$ cat src/rtl/alu_multibyte_seq.sv
// -----------------------------------------------------------------------------
// alu_multibyte_seq
//
// Runs NBYTES-wide AND / OR / ADD / SUB (and optionally unsigned SLT) on a
// shared 8-bit combinational ALU, one byte per clock, LSB first. Carry is
// chained between bytes, the wide result is assembled internally and the zero
// flag is aggregated across all bytes. result/carry/zero are published only
// when an operation completes, so they never show partial values.
//
// Optional feature macro: ALU_SEQ_SLT_EN
//   defined   : op=100 is a wide unsigned set-less-than (runs the SUB sequence)
//   undefined : op=100 behaves like any other undefined op code
//
// Ports
//   clk       in   clock, rising edge
//   rst       in   synchronous active-high reset
//   start     in   operation request, sampled only while not busy
//   op        in   000 AND, 001 OR, 010 ADD, 011 SUB, 100 SLT (optional)
//   opa/opb   in   wide operands, captured on an accepted start
//   busy      out  high while bytes are being processed
//   done      out  one-cycle completion pulse
//   result    out  wide result, held until the next completion
//   carry     out  final carry (SUB: 1 = no borrow)
//   zero      out  1 when the completed result is zero
//   alu_a/b   out  ALU data inputs
//   alu_cs    out  ALU op select (000 AND, 001 OR, 110 ADC)
//   alu_cin   out  ALU carry in
//   alu_s     in   ALU result
//   alu_cout  in   ALU carry out
// -----------------------------------------------------------------------------
module alu_multibyte_seq #(
    parameter int NBYTES = 4
) (
    input  logic                  clk,
    input  logic                  rst,
    input  logic                  start,
    input  logic [2:0]            op,
    input  logic [8*NBYTES-1:0]   opa,
    input  logic [8*NBYTES-1:0]   opb,
    output logic                  busy,
    output logic                  done,
    output logic [8*NBYTES-1:0]   result,
    output logic                  carry,
    output logic                  zero,
    output logic [7:0]            alu_a,
    output logic [7:0]            alu_b,
    output logic [2:0]            alu_cs,
    output logic                  alu_cin,
    input  logic [7:0]            alu_s,
    input  logic                  alu_cout
);

    localparam int W     = 8 * NBYTES;
    localparam int IDX_W = (NBYTES > 1) ? $clog2(NBYTES) : 1;
    localparam logic [IDX_W-1:0] LAST_IDX = IDX_W'(NBYTES - 1);

    localparam logic [2:0] OP_AND = 3'b000;
    localparam logic [2:0] OP_OR  = 3'b001;
    localparam logic [2:0] OP_ADD = 3'b010;
    localparam logic [2:0] OP_SUB = 3'b011;
    localparam logic [2:0] OP_SLT = 3'b100;

    localparam logic [2:0] CS_AND = 3'b000;
    localparam logic [2:0] CS_OR  = 3'b001;
    localparam logic [2:0] CS_ADC = 3'b110;

    typedef enum logic {S_IDLE = 1'b0, S_RUN = 1'b1} state_t;

    state_t            state_q, state_d;
    logic [IDX_W-1:0]  idx_q;
    logic [2:0]        op_q;
    logic [W-1:0]      a_q, b_q;
    logic [W-1:0]      acc_q;
    logic              carry_int_q;
    logic              zero_acc_q;
    logic [W-1:0]      result_q;
    logic              carry_q;
    logic              zero_q;
    logic              done_q;

    // Byte views of the captured operands and the accumulator with the
    // current ALU byte merged into slot idx.
    logic [7:0]        a_byte [NBYTES];
    logic [7:0]        b_byte [NBYTES];
    logic [W-1:0]      acc_ins;

    for (genvar gi = 0; gi < NBYTES; gi++) begin : g_bytes
        assign a_byte[gi] = a_q[8*gi +: 8];
        assign b_byte[gi] = b_q[8*gi +: 8];
        assign acc_ins[8*gi +: 8] = (idx_q == IDX_W'(gi)) ? alu_s : acc_q[8*gi +: 8];
    end

    // Op decode from the captured op code
    logic is_and, is_or, is_add, is_slt, is_sub_like, is_arith;

    assign is_and = (op_q == OP_AND);
    assign is_or  = (op_q == OP_OR);
    assign is_add = (op_q == OP_ADD);
`ifdef ALU_SEQ_SLT_EN
    assign is_slt = (op_q == OP_SLT);
`else
    assign is_slt = 1'b0;
`endif
    // SLT is computed as a subtraction; only its final write-back differs.
    assign is_sub_like = (op_q == OP_SUB) || is_slt;
    assign is_arith    = is_add || is_sub_like;

    logic accept;
    logic last_byte;
    logic cout_eff;
    logic byte_zero;

    assign accept    = (state_q == S_IDLE) && start;
    assign last_byte = (state_q == S_RUN) && (idx_q == LAST_IDX);
    // ALU carry_out is meaningless for AND/OR, so it never enters the chain.
    assign cout_eff  = is_arith ? alu_cout : 1'b0;
    assign byte_zero = (alu_s == 8'h00);

    // FSM: state register
    always_ff @(posedge clk) begin
        if (rst) begin
            state_q <= S_IDLE;
        end else begin
            state_q <= state_d;
        end
    end

    // FSM: next-state logic
    always_comb begin
        state_d = state_q;
        case (state_q)
            S_IDLE:  if (start)     state_d = S_RUN;
            S_RUN:   if (last_byte) state_d = S_IDLE;
            default:                state_d = S_IDLE;
        endcase
    end

    // FSM: outputs and ALU drive, combinational from registered state
    always_comb begin
        busy    = 1'b0;
        alu_a   = 8'h00;
        alu_b   = 8'h00;
        alu_cs  = CS_AND;
        alu_cin = 1'b0;
        if (state_q == S_RUN) begin
            busy  = 1'b1;
            alu_a = a_byte[idx_q];
            // Undefined ops keep alu_b=0 with AND, forcing a zero result.
            if (is_sub_like) begin
                alu_b = ~b_byte[idx_q];
            end else if (is_and || is_or || is_add) begin
                alu_b = b_byte[idx_q];
            end
            if (is_or) begin
                alu_cs = CS_OR;
            end else if (is_arith) begin
                alu_cs = CS_ADC;
            end
            // Byte 0 seeds the chain: 0 for ADD, 1 for a + ~b + 1.
            if (is_arith) begin
                alu_cin = (idx_q == '0) ? is_sub_like : carry_int_q;
            end
        end
    end

    // Datapath registers
    always_ff @(posedge clk) begin
        if (rst) begin
            idx_q       <= '0;
            op_q        <= 3'b000;
            a_q         <= '0;
            b_q         <= '0;
            acc_q       <= '0;
            carry_int_q <= 1'b0;
            zero_acc_q  <= 1'b0;
            result_q    <= '0;
            carry_q     <= 1'b0;
            zero_q      <= 1'b0;
            done_q      <= 1'b0;
        end else begin
            done_q <= 1'b0;
            if (accept) begin
                op_q        <= op;
                a_q         <= opa;
                b_q         <= opb;
                acc_q       <= '0;
                idx_q       <= '0;
                zero_acc_q  <= 1'b1;
                carry_int_q <= 1'b0;
            end else if (state_q == S_RUN) begin
                acc_q       <= acc_ins;
                zero_acc_q  <= zero_acc_q & byte_zero;
                carry_int_q <= cout_eff;
                idx_q       <= last_byte ? '0 : idx_q + IDX_W'(1);
                if (last_byte) begin
                    done_q   <= 1'b1;
                    result_q <= acc_ins;
                    carry_q  <= cout_eff;
                    zero_q   <= zero_acc_q & byte_zero;
`ifdef ALU_SEQ_SLT_EN
                    // a < b (unsigned) exactly when a - b borrows.
                    if (is_slt) begin
                        result_q <= {{(W-1){1'b0}}, ~cout_eff};
                        zero_q   <= cout_eff;
                    end
`endif
                end
            end
        end
    end

    assign done   = done_q;
    assign result = result_q;
    assign carry  = carry_q;
    assign zero   = zero_q;

endmodule

$ cat config.mk
export PLATFORM = ihp-sg13g2
export DESIGN_NAME = alu_multibyte_seq
export DESIGN_NICKNAME = d
export VERILOG_FILES = /design/src/rtl/alu_multibyte_seq.sv
export SDC_FILE = /design/constraint.sdc
export NUM_CORES = 1
export LEC_CHECK = 0
export BUFFER_PORTS_ARGS = -buffer_cell sg13g2_buf_2
export CAP_MARGIN = 20
export CORE_ASPECT_RATIO = 0.75
export CORE_MARGIN = 22
export CORE_UTILIZATION = 40
export DETAILED_ROUTE_END_ITERATION = 7
export GPL_TIMING_DRIVEN = 0
export HOLD_SLACK_MARGIN = 0.15
export PLACE_DENSITY = 0.73
export REMOVE_ABC_BUFFERS = 1
export SLEW_MARGIN = 20
export SYNTH_ARGS = -nofsm -noshare
export SYNTH_HDL_FRONTEND = slang
export SYNTH_SLANG_ARGS = --single-unit
$ cat constraint.sdc
create_clock -name clk -period 1.75 [get_ports clk]
set_input_delay 0.35 -clock clk [delete_from_list [all_inputs] [get_ports clk]]
set_output_delay 0.35 -clock clk [all_outputs]
set_load 0.02 [all_outputs]
==> results.md, run 1 <==
- Outcome: complete, but fails checks
- Failing checks: fanout limit
- WL Metal2: 14.5 mm
- Tightest Hold Check Type: in2reg
- Sequential Power Share: 49.2%
- Achievable Freq: 0.590 GHz
- Remaining DRCs: 0
- CTS root buffer: buf_8
- TritonRoute pass-1 iters: 5
- Num CTS Buffers: 49
- Chip width: 239 um
- Gr usage total: under 10%
- RSZ-0062 raised after global routing: yes
- Sequential share of the synthesized area: a little under three fifths
- CTS sink cnt: ~130
- Rows: 38
- Internal Dissipation: approximately 7100 uW
- Fin util: around 57%
- Remaining antenna violation count: 0
- Hold Slack: around 0.16 ns
- Worst endpoint data arrival time: between 1 and 1.5 ns
- Max VDD drop: between 0.01 and 0.015 V
- Mean Syn Cell Area: ~18 sq um
- Max-slew violation count: 0
- Synth area leaders: dfrbpq_1, nand2_1, a21oi_1
- Worst path max stage delay: about 0.26 ns
- GRT Metal3 Usage: between 10% and 20%
- Metal2 Usage GRT: 19.9%
- CP startpoint kind: flip-flop
- Core ar.: about 28000 sq um
- Max-fanout violation count: 1
- List of most frequent post-synthesis cells: nand2_1, dfrbpq_1, a21oi_1, buf_4
- Die height: 191 um
- Diode count: 0
- Clock Path Buffers: 3
- Initial core utilization: 40.9%
- Reg clk slew, reported paths: ~0.02 ns
- Fin crit share: between 90 and 100%
- Largest net degree at the start of global routing: 17
- Syn Inst Count: 626
- Dpl hpwl: around 19 mm
- Placed cell area: between 10000 and 15000 sq um
- Sw frac: between 10% and 20%
- Global route overflow: 0
- First-pass GRT wire length: between 40 and 50 mm
- Share of layout cells above drive strength 1: between 10% and 20%
- CP max FO: 8
- Metal4 routed WL: around 380 um
- Die area: 45600 sq um
- Number of antenna violations at the first check in global routing: 0
- CP required: roughly 1.4 ns
- FF-to-FF Start: idx_q[1]
- Distinct cells, synth: 27
- # port buffers: approximately 130
- Pwr Density: 535 nW/um^2
- Final Hold Fails: 0
- Routed WL: 26.8 mm
- Cells along the critical path: buf_1 > buf_4 > mux4_1 > mux2_1 > buf_2
- GR peak layer: Metal2
- Top FF cell, synth: dfrbpq_1
- Max-cap viol count: 0
- Combinational power share: under 10%
- Worst-skew pair later-pin latency: about 0.37 ns
- Tap Count: 0
- Vias in the first global route: 5822
- Fill cells: between 1000 and 1500
- Setup CP Type: reg2out
- Yosys top cell area share: roughly 56%
- Vias after detailed routing: 5379
- Fin crit period: approximately 1.7 ns
- Finished Cell Area: between 15000 and 20000 sq um
- Routed wl Metal3: 11.9 mm
- P&R area growth vs syn: 39.7%
- Critical Path Source: idx_q[0]
- Largest area contributor in the netlist: dfrbpq_1
- Final setup vio count: 0
- Routed WL per cell: between 20 and 30 um
- FF+latch count, synth: 131
- DR vias/cell: approximately 5.3
- Slew @ Worst Pin: about 0.27 ns
- Ys Warns: 1
- Clk pwr share: between 40% and 50%
- Routability cong.: 0.556
- Rel. slew slack: around 89%
- Slowest cell on crit path: mux4_1
- Final nets: ~1100
- Max Clock Skew: around 0.0055 ns
- P_sw: between 1000 and 1500 uW
- Leakage Power: around 0.86 uW
- First-iteration detailed-routing DRC count: 278
- Global routing Metal4 resource utilization: 0.135%
- Worst setup EP type: output port
- Cell area after synthesis: 11400 sq um
- CTS tree: built
- Top-count cell post-synth: nand2_1
- CTS H-tree lvls: 5
- Hold Path Origin: opa[10]
- Ports: between 100 and 150
==> flip-flops by register name, indices dropped and copies added (netlist names) <==
register	flops
idx_q	2
done	1
carry_int_q	1
a_q	32
b_q	32
carry	1
result	32
op_q	3
zero	1
zero_acc_q	1
acc_q	24
state_q	1
==> cells in the final DEF, fill, tap and decap left out, drive strengths merged <==
cell type / instances
a21oi: 120
a221oi: 1
and2: 9
and3: 1
buf: 263
dfrbpq: 131
dlygate4sd3: 56
inv: 8
mux2: 17
mux4: 16
nand2: 209
nand2b: 7
nand3: 9
nand3b: 11
nand4: 3
nor2: 5
nor2b: 10
nor3: 3
nor4: 1
o21ai: 9
tiehi: 131
==> through the flow <==
stage | setup WS [ns] | cells | TNS, ns | total power (uW)
floorplan | -0.437 | 698 | -40.69 | 4460
global placement | -1.68 | 832 | -185.42 | 4630
detailed placement | -0.391 | 908 | -12.96 | 4650
CTS | 0.00264 | 1017 | 0 | 8570
global route | -0.0567 | 1020 | -0.170 | 8800
finish | 0.0556 | 1020 | 0 | 8560
==> worst paths after layout <==
kind / slack [ns] / cells past startpoint / endpoint
worst max-delay path: 0.06 / 5 / alu_b[2]
worst min-delay path: 0.16 / 3 / a_q[10]
worst max register to register: 0.16 / 8 / acc_q[9]
worst min register to register: 0.29 / 2 / result[27]
==> cell type report <==
type	count	area (sq um)	area share, %
multi-input cells	431	4210	26.3
tie cells	131	951	5.94
inverters	5	27.2	0.170
repair buffers	270	2860	17.9
flip-flops and latches	131	6420	40.1
clock buffers	49	1500	9.40
clock inverters	3	16.3	0.102
==> critical path: cells and delay by family (launching register included) <==
family | cells | cell delay (ns)
buf+inv | 3 | 0.42
mux | 2 | 0.40
flops | 1 | 0.16
==> timing repair <==
action / 4_1_cts / 5_1_grt
resized for setup: 17 / 8
hold endpoints to repair: 54 / 2
pin swaps: 1 / 2
gates cloned: 0 / 0
hold buffers: 54 / 2
setup buffers: 3 / 1
endpoints found under the setup margin: 92 / 28
==> cell families after synthesis <==
kind of cell,Yosys count,synth area share [%]
AO/OA/AOI/OAI,130,10.4
buffers and inverters,63,7.07
flip-flops,131,56.1
multiplexers,33,8.02
other,1,0.0634
AND/OR/NAND/NOR,268,18.4
==> power groups by stage <==
stage	sequential [uW]	clock [uW]	combinational, uW
detailed placement	4240	0	409
global route	4220	4010	572
global placement	4260	0	368
CTS	4210	3860	502
finish	4210	3830	521
floorplan	4240	0	216
==> layer usage <==
metal / vias up / part of all wire [%]
Metal5: - / 0
Metal4: 0 / 1.4
Metal3: 75 / 44
Metal2: 2435 / 54
Metal1: 2869 / -
Note: power is estimated with default switching activity, not from simulation.
==> run 2, diff against run 1 <==
- PLACE_DENSITY: 0.73 -> 0.68
- SKIP_LAST_GASP: unset -> 1
- SLEW_MARGIN: 20 -> 25
==> run 2 against run 1 <==
The flow still finishes with violations (fanout limit). First-iteration DRC count decreased by 17%. Count of clock-buffer cells in the layout unchanged. Fmax increased by 0.73%. Sequential power about the same. Non-clock buffer count decreased by 29. Core utilization decreased by 1.8 points. Largest cell class unchanged.
==> results.md, run 2 (synthesis results as in run 1) <==
- Non-Filler Instances: 991 (was 1020)
- Final setup vio count: 0 (unchanged)
- CP max FO: 8 (unchanged)
- Placed cells: 906 (was 908)
- CP startpoint kind: flip-flop (unchanged)
- Global route overflow: 0 (unchanged)
- Initial core utilization: 40.9% (unchanged)
- Placed cell area: 13400 sq um (about the same)
- Die height: 191 um (unchanged)
- Finished Cell Area: 15500 sq um (was 16000 sq um)
- Max-cap viol count: 0 (unchanged)
- Fill cells: 1508 (was 1489)
- Diode count: 0 (unchanged)
- CTS H-tree lvls: 5 (unchanged)
- Max Clock Skew: 0.00819 ns (was 0.00554 ns)
- Chip width: 239 um (unchanged)
- GRT Metal3 Usage: 12.5% (was 12.6%)
- First-pass GRT wire length: 39.9 mm (was 41.3 mm)
- Routed WL: 25.6 mm (was 26.8 mm)
- Num CTS Buffers: 49 (unchanged)
- Cells along the critical path: buf_8 > buf_2 > nand2b_2 > nor3_2 > buf_8 > mux2_1 > buf_2 (was buf_1 > buf_4 > mux4_1 > mux2_1 > buf_2)
- Max-slew violation count: 0 (unchanged)
- Dpl hpwl: 19.2 mm (was 19.3 mm)
- CP required: 1.40 ns (about the same)
- Rel. slew slack: 86.3% (was 89.4%)
- Leakage Power: 0.885 uW (was 0.864 uW)
- Fin crit share: 96.1% (was 96.8%)
- Setup CP Type: reg2out (unchanged)
- RSZ-0062 raised after global routing: no (was yes)
- P&R area growth vs syn: 35.3% (was 39.7%)
- # port buffers: 134 (unchanged)
- Commonest non-fill, non-tap cell in the layout: nand2_1 (unchanged)
- Number of antenna violations at the first check in global routing: 0 (unchanged)
- DR vias/cell: 5.23 (was 5.27)
- CTS sink cnt: 131 (unchanged)
- Tightest Hold Check Type: in2reg (unchanged)
- Remaining DRCs: 0 (unchanged)
- Slowest cell on crit path: dfrbpq_2 (was mux4_1)
- Worst path max stage delay: 0.22 ns (was 0.26 ns)
- Outcome: complete, but fails checks (unchanged)
- Share of layout cells above drive strength 1: 20.4% (was 19.9%)
- Pwr Density: 550 nW/um^2 (was 535 nW/um^2)
- Worst setup EP type: output port (unchanged)
- Largest net degree at the start of global routing: 17 (unchanged)
- Failing checks: fanout limit (unchanged)
- Hold Slack: 0.161 ns (was 0.159 ns)
- Gr usage total: 7.60% (was 7.94%)
- Final nets: 1069 (was 1098)
- Fin crit period: 1.68 ns (was 1.69 ns)
- Ports: 135 (unchanged)
- Routability cong.: 0.546 (was 0.556)
- Max VDD drop: 0.0394 V (was 0.0102 V)
- CTS tree: built (unchanged)
- Fin util: 55.4% (was 57.1%)
- Final Hold Fails: 0 (unchanged)
- Rows: 38 (unchanged)
- Power Total: 8530 uW (was 8560 uW)
- Register Area: 6420 sq um (about the same)
- Die area: 45600 sq um (unchanged)
- Worst endpoint data arrival time: 1.33 ns (was 1.34 ns)
- First-iteration detailed-routing DRC count: 231 (was 278)
- GR peak layer: Metal2 (unchanged)
- Vias in the first global route: 5683 (was 5822)
- Metal2 Usage GRT: 18.6% (was 19.9%)
- Most frequent cells in the layout: nand2_1, buf_2, tiehi (unchanged)
- Remaining antenna violation count: 0 (unchanged)
- Worst-skew pair later-pin latency: 0.37 ns (about the same)
- Slew @ Worst Pin: 0.343 ns (was 0.265 ns)
- Reg clk slew, reported paths: 0.03 ns (was 0.02 ns)
- CTS root buffer: buf_8 (unchanged)
- Vias after detailed routing: 5182 (was 5379)
- Clock Path Buffers: 3 (unchanged)
- Routed WL per cell: 25.8 um (was 26.3 um)
- Global routing Metal4 resource utilization: 0% (was 0.135%)
- Area occupied by multi-input gates: 4210 sq um (unchanged)
- Max-fanout violation count: 1 (unchanged)
- Tap Count: 0 (unchanged)
- Achievable Freq: 0.595 GHz (was 0.590 GHz)
- Core ar.: 28000 sq um (unchanged)
- TritonRoute pass-1 iters: 4 (was 5)
run 2: cell types whose count changed in the layout (fill, tap and decap cells not counted), sizes merged:
| cell | delta |
|---|---|
| buf | -3 |
| dlygate4sd3 | -26 |
run 2: layout make-up:
class	count	share of cell area (%)
clock buffers	49	9.71
multi-input cells	431	27.2
tie cells	131	6.14
inverters	5	0.176
clock inverters	3	0.105
flip-flops and latches	131	41.4
repair buffers	241	15.2
run 2: path summary, 6_finish.rpt:
path / start / endpoint / slack, ns / cells after the start
max: state_q / alu_b[4] / 0.07 / 7
min reg2reg: result[14] / result[14] / 0.29 / 2
max reg2reg: idx_q[1] / acc_q[15] / 0.10 / 9
min: opa[5] / a_q[5] / 0.16 / 3
run 2: worst max-delay path: cells and delay by family, from the launching register on:
family	cells	cell delay (ns)
buffers and inverters	4	0.44
DFF	1	0.22
and+or+nand+nor	2	0.21
muxes	1	0.10
run 2: timing repair:
action	CTS	global route
resized for setup	16	5
setup buffers	2	2
setup endpoints to repair	36	24
pin swaps	1	1
hold endpoints to repair	29	1
hold buffers	29	1
run 2: per-layer routing:
layer / wire length, um / vias up
Metal5: 0 / -
Metal4: 184 / 0
Metal3: 11800 / 27
Metal2: 13600 / 2334
Metal1: - / 2821
run 2: report_power, final:
part	total, uW	internal, uW	switching, uW
sequential	4210	4180	34.7
combinational	465	221	244
clock	3850	2710	1140
run 2: per-stage QoR:
step / TNS [ns] / setup slack [ns]
after detailed placement: -2.46 / -0.321
final: 0 / 0.0679
after CTS: -0.195 / -0.0478
after floorplan: -40.69 / -0.437
after global placement: -193.63 / -1.71
after global routing: 0 / 0.000566
==> run 3, diff against run 2 <==
- REMOVE_ABC_BUFFERS: 1 -> unset
==> run 3 against run 2 <==
The flow still finishes with violations (fanout limit). First-iteration DRC count decreased by 2.6%. Cell area is 6.1% higher. Worst setup slack gained 0.023 ns. Clock power fell by 1%. Flip-flop and latch count is the same. Sequential share of layout area is 2.4 points lower. Largest power group unchanged. Via count up 3.0%. Combinational power increased by 20%.
==> results.md, run 3 (synthesis results as in run 1) <==
- Outcome: complete, but fails checks (unchanged)
- Failing checks: fanout limit (unchanged)
- CP startpoint kind: flip-flop (unchanged)
- Fin crit share: 94.8% (was 96.1%)
- Rel. slew slack: 90.1% (was 86.3%)
- Remaining DRCs: 0 (unchanged)
- Ports: 135 (unchanged)
- Rows: 38 (unchanged)
- CP max FO: 8 (unchanged)
- Share of layout cells above drive strength 1: 23.3% (was 20.4%)
- Vias in the first global route: 5703 (was 5683)
- Worst-skew pair later-pin latency: 0.37 ns (about the same)
- Max-slew violation count: 0 (unchanged)
- Routed WL per cell: 27.0 um (was 25.8 um)
- Routed WL: 28.1 mm (was 25.6 mm)
- Hold Slack: 0.165 ns (was 0.161 ns)
- Register Area: 6420 sq um (about the same)
- CP required: 1.40 ns (about the same)
- Setup CP Type: reg2out (unchanged)
- Initial core utilization: 40.9% (unchanged)
- Setup TNS: 0 ns (unchanged)
- Final Hold Fails: 0 (unchanged)
- Diode count: 0 (unchanged)
- RSZ-0062 raised after global routing: no (unchanged)
- P&R area growth vs syn: 43.6% (was 35.3%)
- Worst Hold End: b_q[2] (was a_q[5])
- Flop-to-flop setup slack: 0.31 ns (was 0.10 ns)
- Number of antenna violations at the first check in global routing: 0 (unchanged)
- Slew @ Worst Pin: 0.248 ns (was 0.343 ns)
- FF-to-FF Start: state_q (was idx_q[1])
- Final setup vio count: 0 (unchanged)
- CTS root buffer: buf_8 (unchanged)
- Leakage Power: 0.843 uW (was 0.885 uW)
- CTS tree: built (unchanged)
- Die height: 191 um (unchanged)
- TritonRoute pass-1 iters: 4 (unchanged)
- Fill cells: 1484 (was 1508)
- Worst path max stage delay: 0.21 ns (was 0.22 ns)
- Final nets: 1119 (was 1069)
- Tap Count: 0 (unchanged)
- Worst reg2reg endpoint: a_q[20] (was acc_q[15])
- Max Clock Skew: 0.00804 ns (was 0.00819 ns)
- Fin crit period: 1.66 ns (was 1.68 ns)
- Die area: 45600 sq um (unchanged)
- Reg clk slew, reported paths: 0.03 ns (about the same)
- Gr usage total: 8.35% (was 7.60%)
- CTS sink cnt: 131 (unchanged)
- Clock Path Buffers: 3 (unchanged)
- # port buffers: 133 (was 134)
- Commonest non-fill, non-tap cell in the layout: nand2_1 (unchanged)
- Max-cap viol count: 0 (unchanged)
- Vias after detailed routing: 5338 (was 5182)
- Worst setup EP type: output port (unchanged)
- Pwr Density: 522 nW/um^2 (was 550 nW/um^2)
- Worst endpoint data arrival time: 1.31 ns (was 1.33 ns)
- Most frequent cell on the critical path: buf_2
- Routability cong.: 0.530 (was 0.546)
- Remaining antenna violation count: 0 (unchanged)
- Most frequent cells in the layout: nand2_1, buf_2, tiehi (unchanged)
- First-iteration detailed-routing DRC count: 225 (was 231)
- DR vias/cell: 5.13 (was 5.23)
- Cells along the critical path: buf_16 > buf_2 > nand2b_2 > nor3_2 > buf_8 > mux2_1 > buf_2 (was buf_8 > buf_2 > nand2b_2 > nor3_2 > buf_8 > mux2_1 > buf_2)
- Area occupied by multi-input gates: 4220 sq um (was 4210 sq um)
- Global route overflow: 0 (unchanged)
- Largest net degree at the start of global routing: 17 (unchanged)
- Tightest Hold Check Type: in2reg (unchanged)
- Achievable Freq: 0.603 GHz (was 0.595 GHz)
- Worst hold path depth: 3 (unchanged)
- Max VDD drop: 0.0138 V (was 0.0394 V)
- Hold Path Origin: opb[2] (was opa[5])
- Num CTS Buffers: 49 (unchanged)
- CTS H-tree lvls: 5 (unchanged)
- Worst R2R Path Depth: 9 (unchanged)
- First-pass GRT wire length: 42.3 mm (was 39.9 mm)
- Max-fanout violation count: 1 (unchanged)
- Chip width: 239 um (unchanged)
- Slowest cell on crit path: dfrbpq_2 (unchanged)
- Dpl hpwl: 21.8 mm (was 19.2 mm)
- Core ar.: 28000 sq um (unchanged)
[run 3: cell count changes in the layout (fill, tap and decap cells not counted), sizes merged]
| cell | previous run | this run |
|---|---|---|
| dlygate4sd3 | 30 | 52 |
| buf | 260 | 288 |
[run 3: how the worst max path moves through the flow]
stage / from / to / cells past startpoint / slack, ns
after floorplan: state_q / alu_cin / 4 / 0.54
after global placement: state_q / alu_b[3] / 5 / 0.36
after detailed placement: idx_q[0] / alu_b[1] / 6 / 0.08
after CTS: idx_q[0] / alu_a[3] / 6 / 0.01
after global routing: state_q / alu_b[1] / 7 / 0.003
final: state_q / alu_b[1] / 7 / 0.09
[run 3: power by group]
part           total (uW)  internal (uW)  switching, uW
combinational         560            289            272
sequential           4210           4180           34.5
clock                3810           2710           1100
total                8590           7180           1410
[run 3: worst max-delay path: cells and delay by family (launching register included)]
kind,cells,cell delay [ns]
muxes,1,0.11
buffers and inverters,4,0.41
and+or+nand+nor,2,0.21
DFF,1,0.21
[run 3: what timing repair did]
item,in CTS,in global routing
hold buffers,49,3
endpoints found under the hold margin,49,3
pin swaps,1,1
setup buffers,2,2
resized for setup,15,3
endpoints found under the setup margin,20,11
[run 3: metal layers]
layer,GRT usage (%),vias up,wire (um)
Metal5,0,-,0
Metal4,0,0,445
Metal3,14.4,72,13300
Metal2,19.5,2352,14300
Metal1,-,2914,-
[run 3: final cells by class]
class | instances | area share (%)
sequential | 131 | 39.1
multi-input combinational | 431 | 25.7
timing repair buffer | 233 | 15.2
clock buffer | 49 | 9.15
tie | 131 | 5.78
buffer | 58 | 4.85
inverter | 5 | 0.166
clock inverter | 3 | 0.0993
[run 3: per-stage QoR]
stage	worst slack [ns]	cell area, sq um	utilization, %	std cells	power (uW)
finish	0.0912	16400	58.7	1041	8590
global route	0.00254	16400	58.7	1041	8830
CTS	0.00999	16300	58.4	1036	8600
detailed placement	0.0757	13900	49.7	933	4710
global placement	0.359	13600	48.6	889	4680
floorplan	0.539	12400	-	756	4520
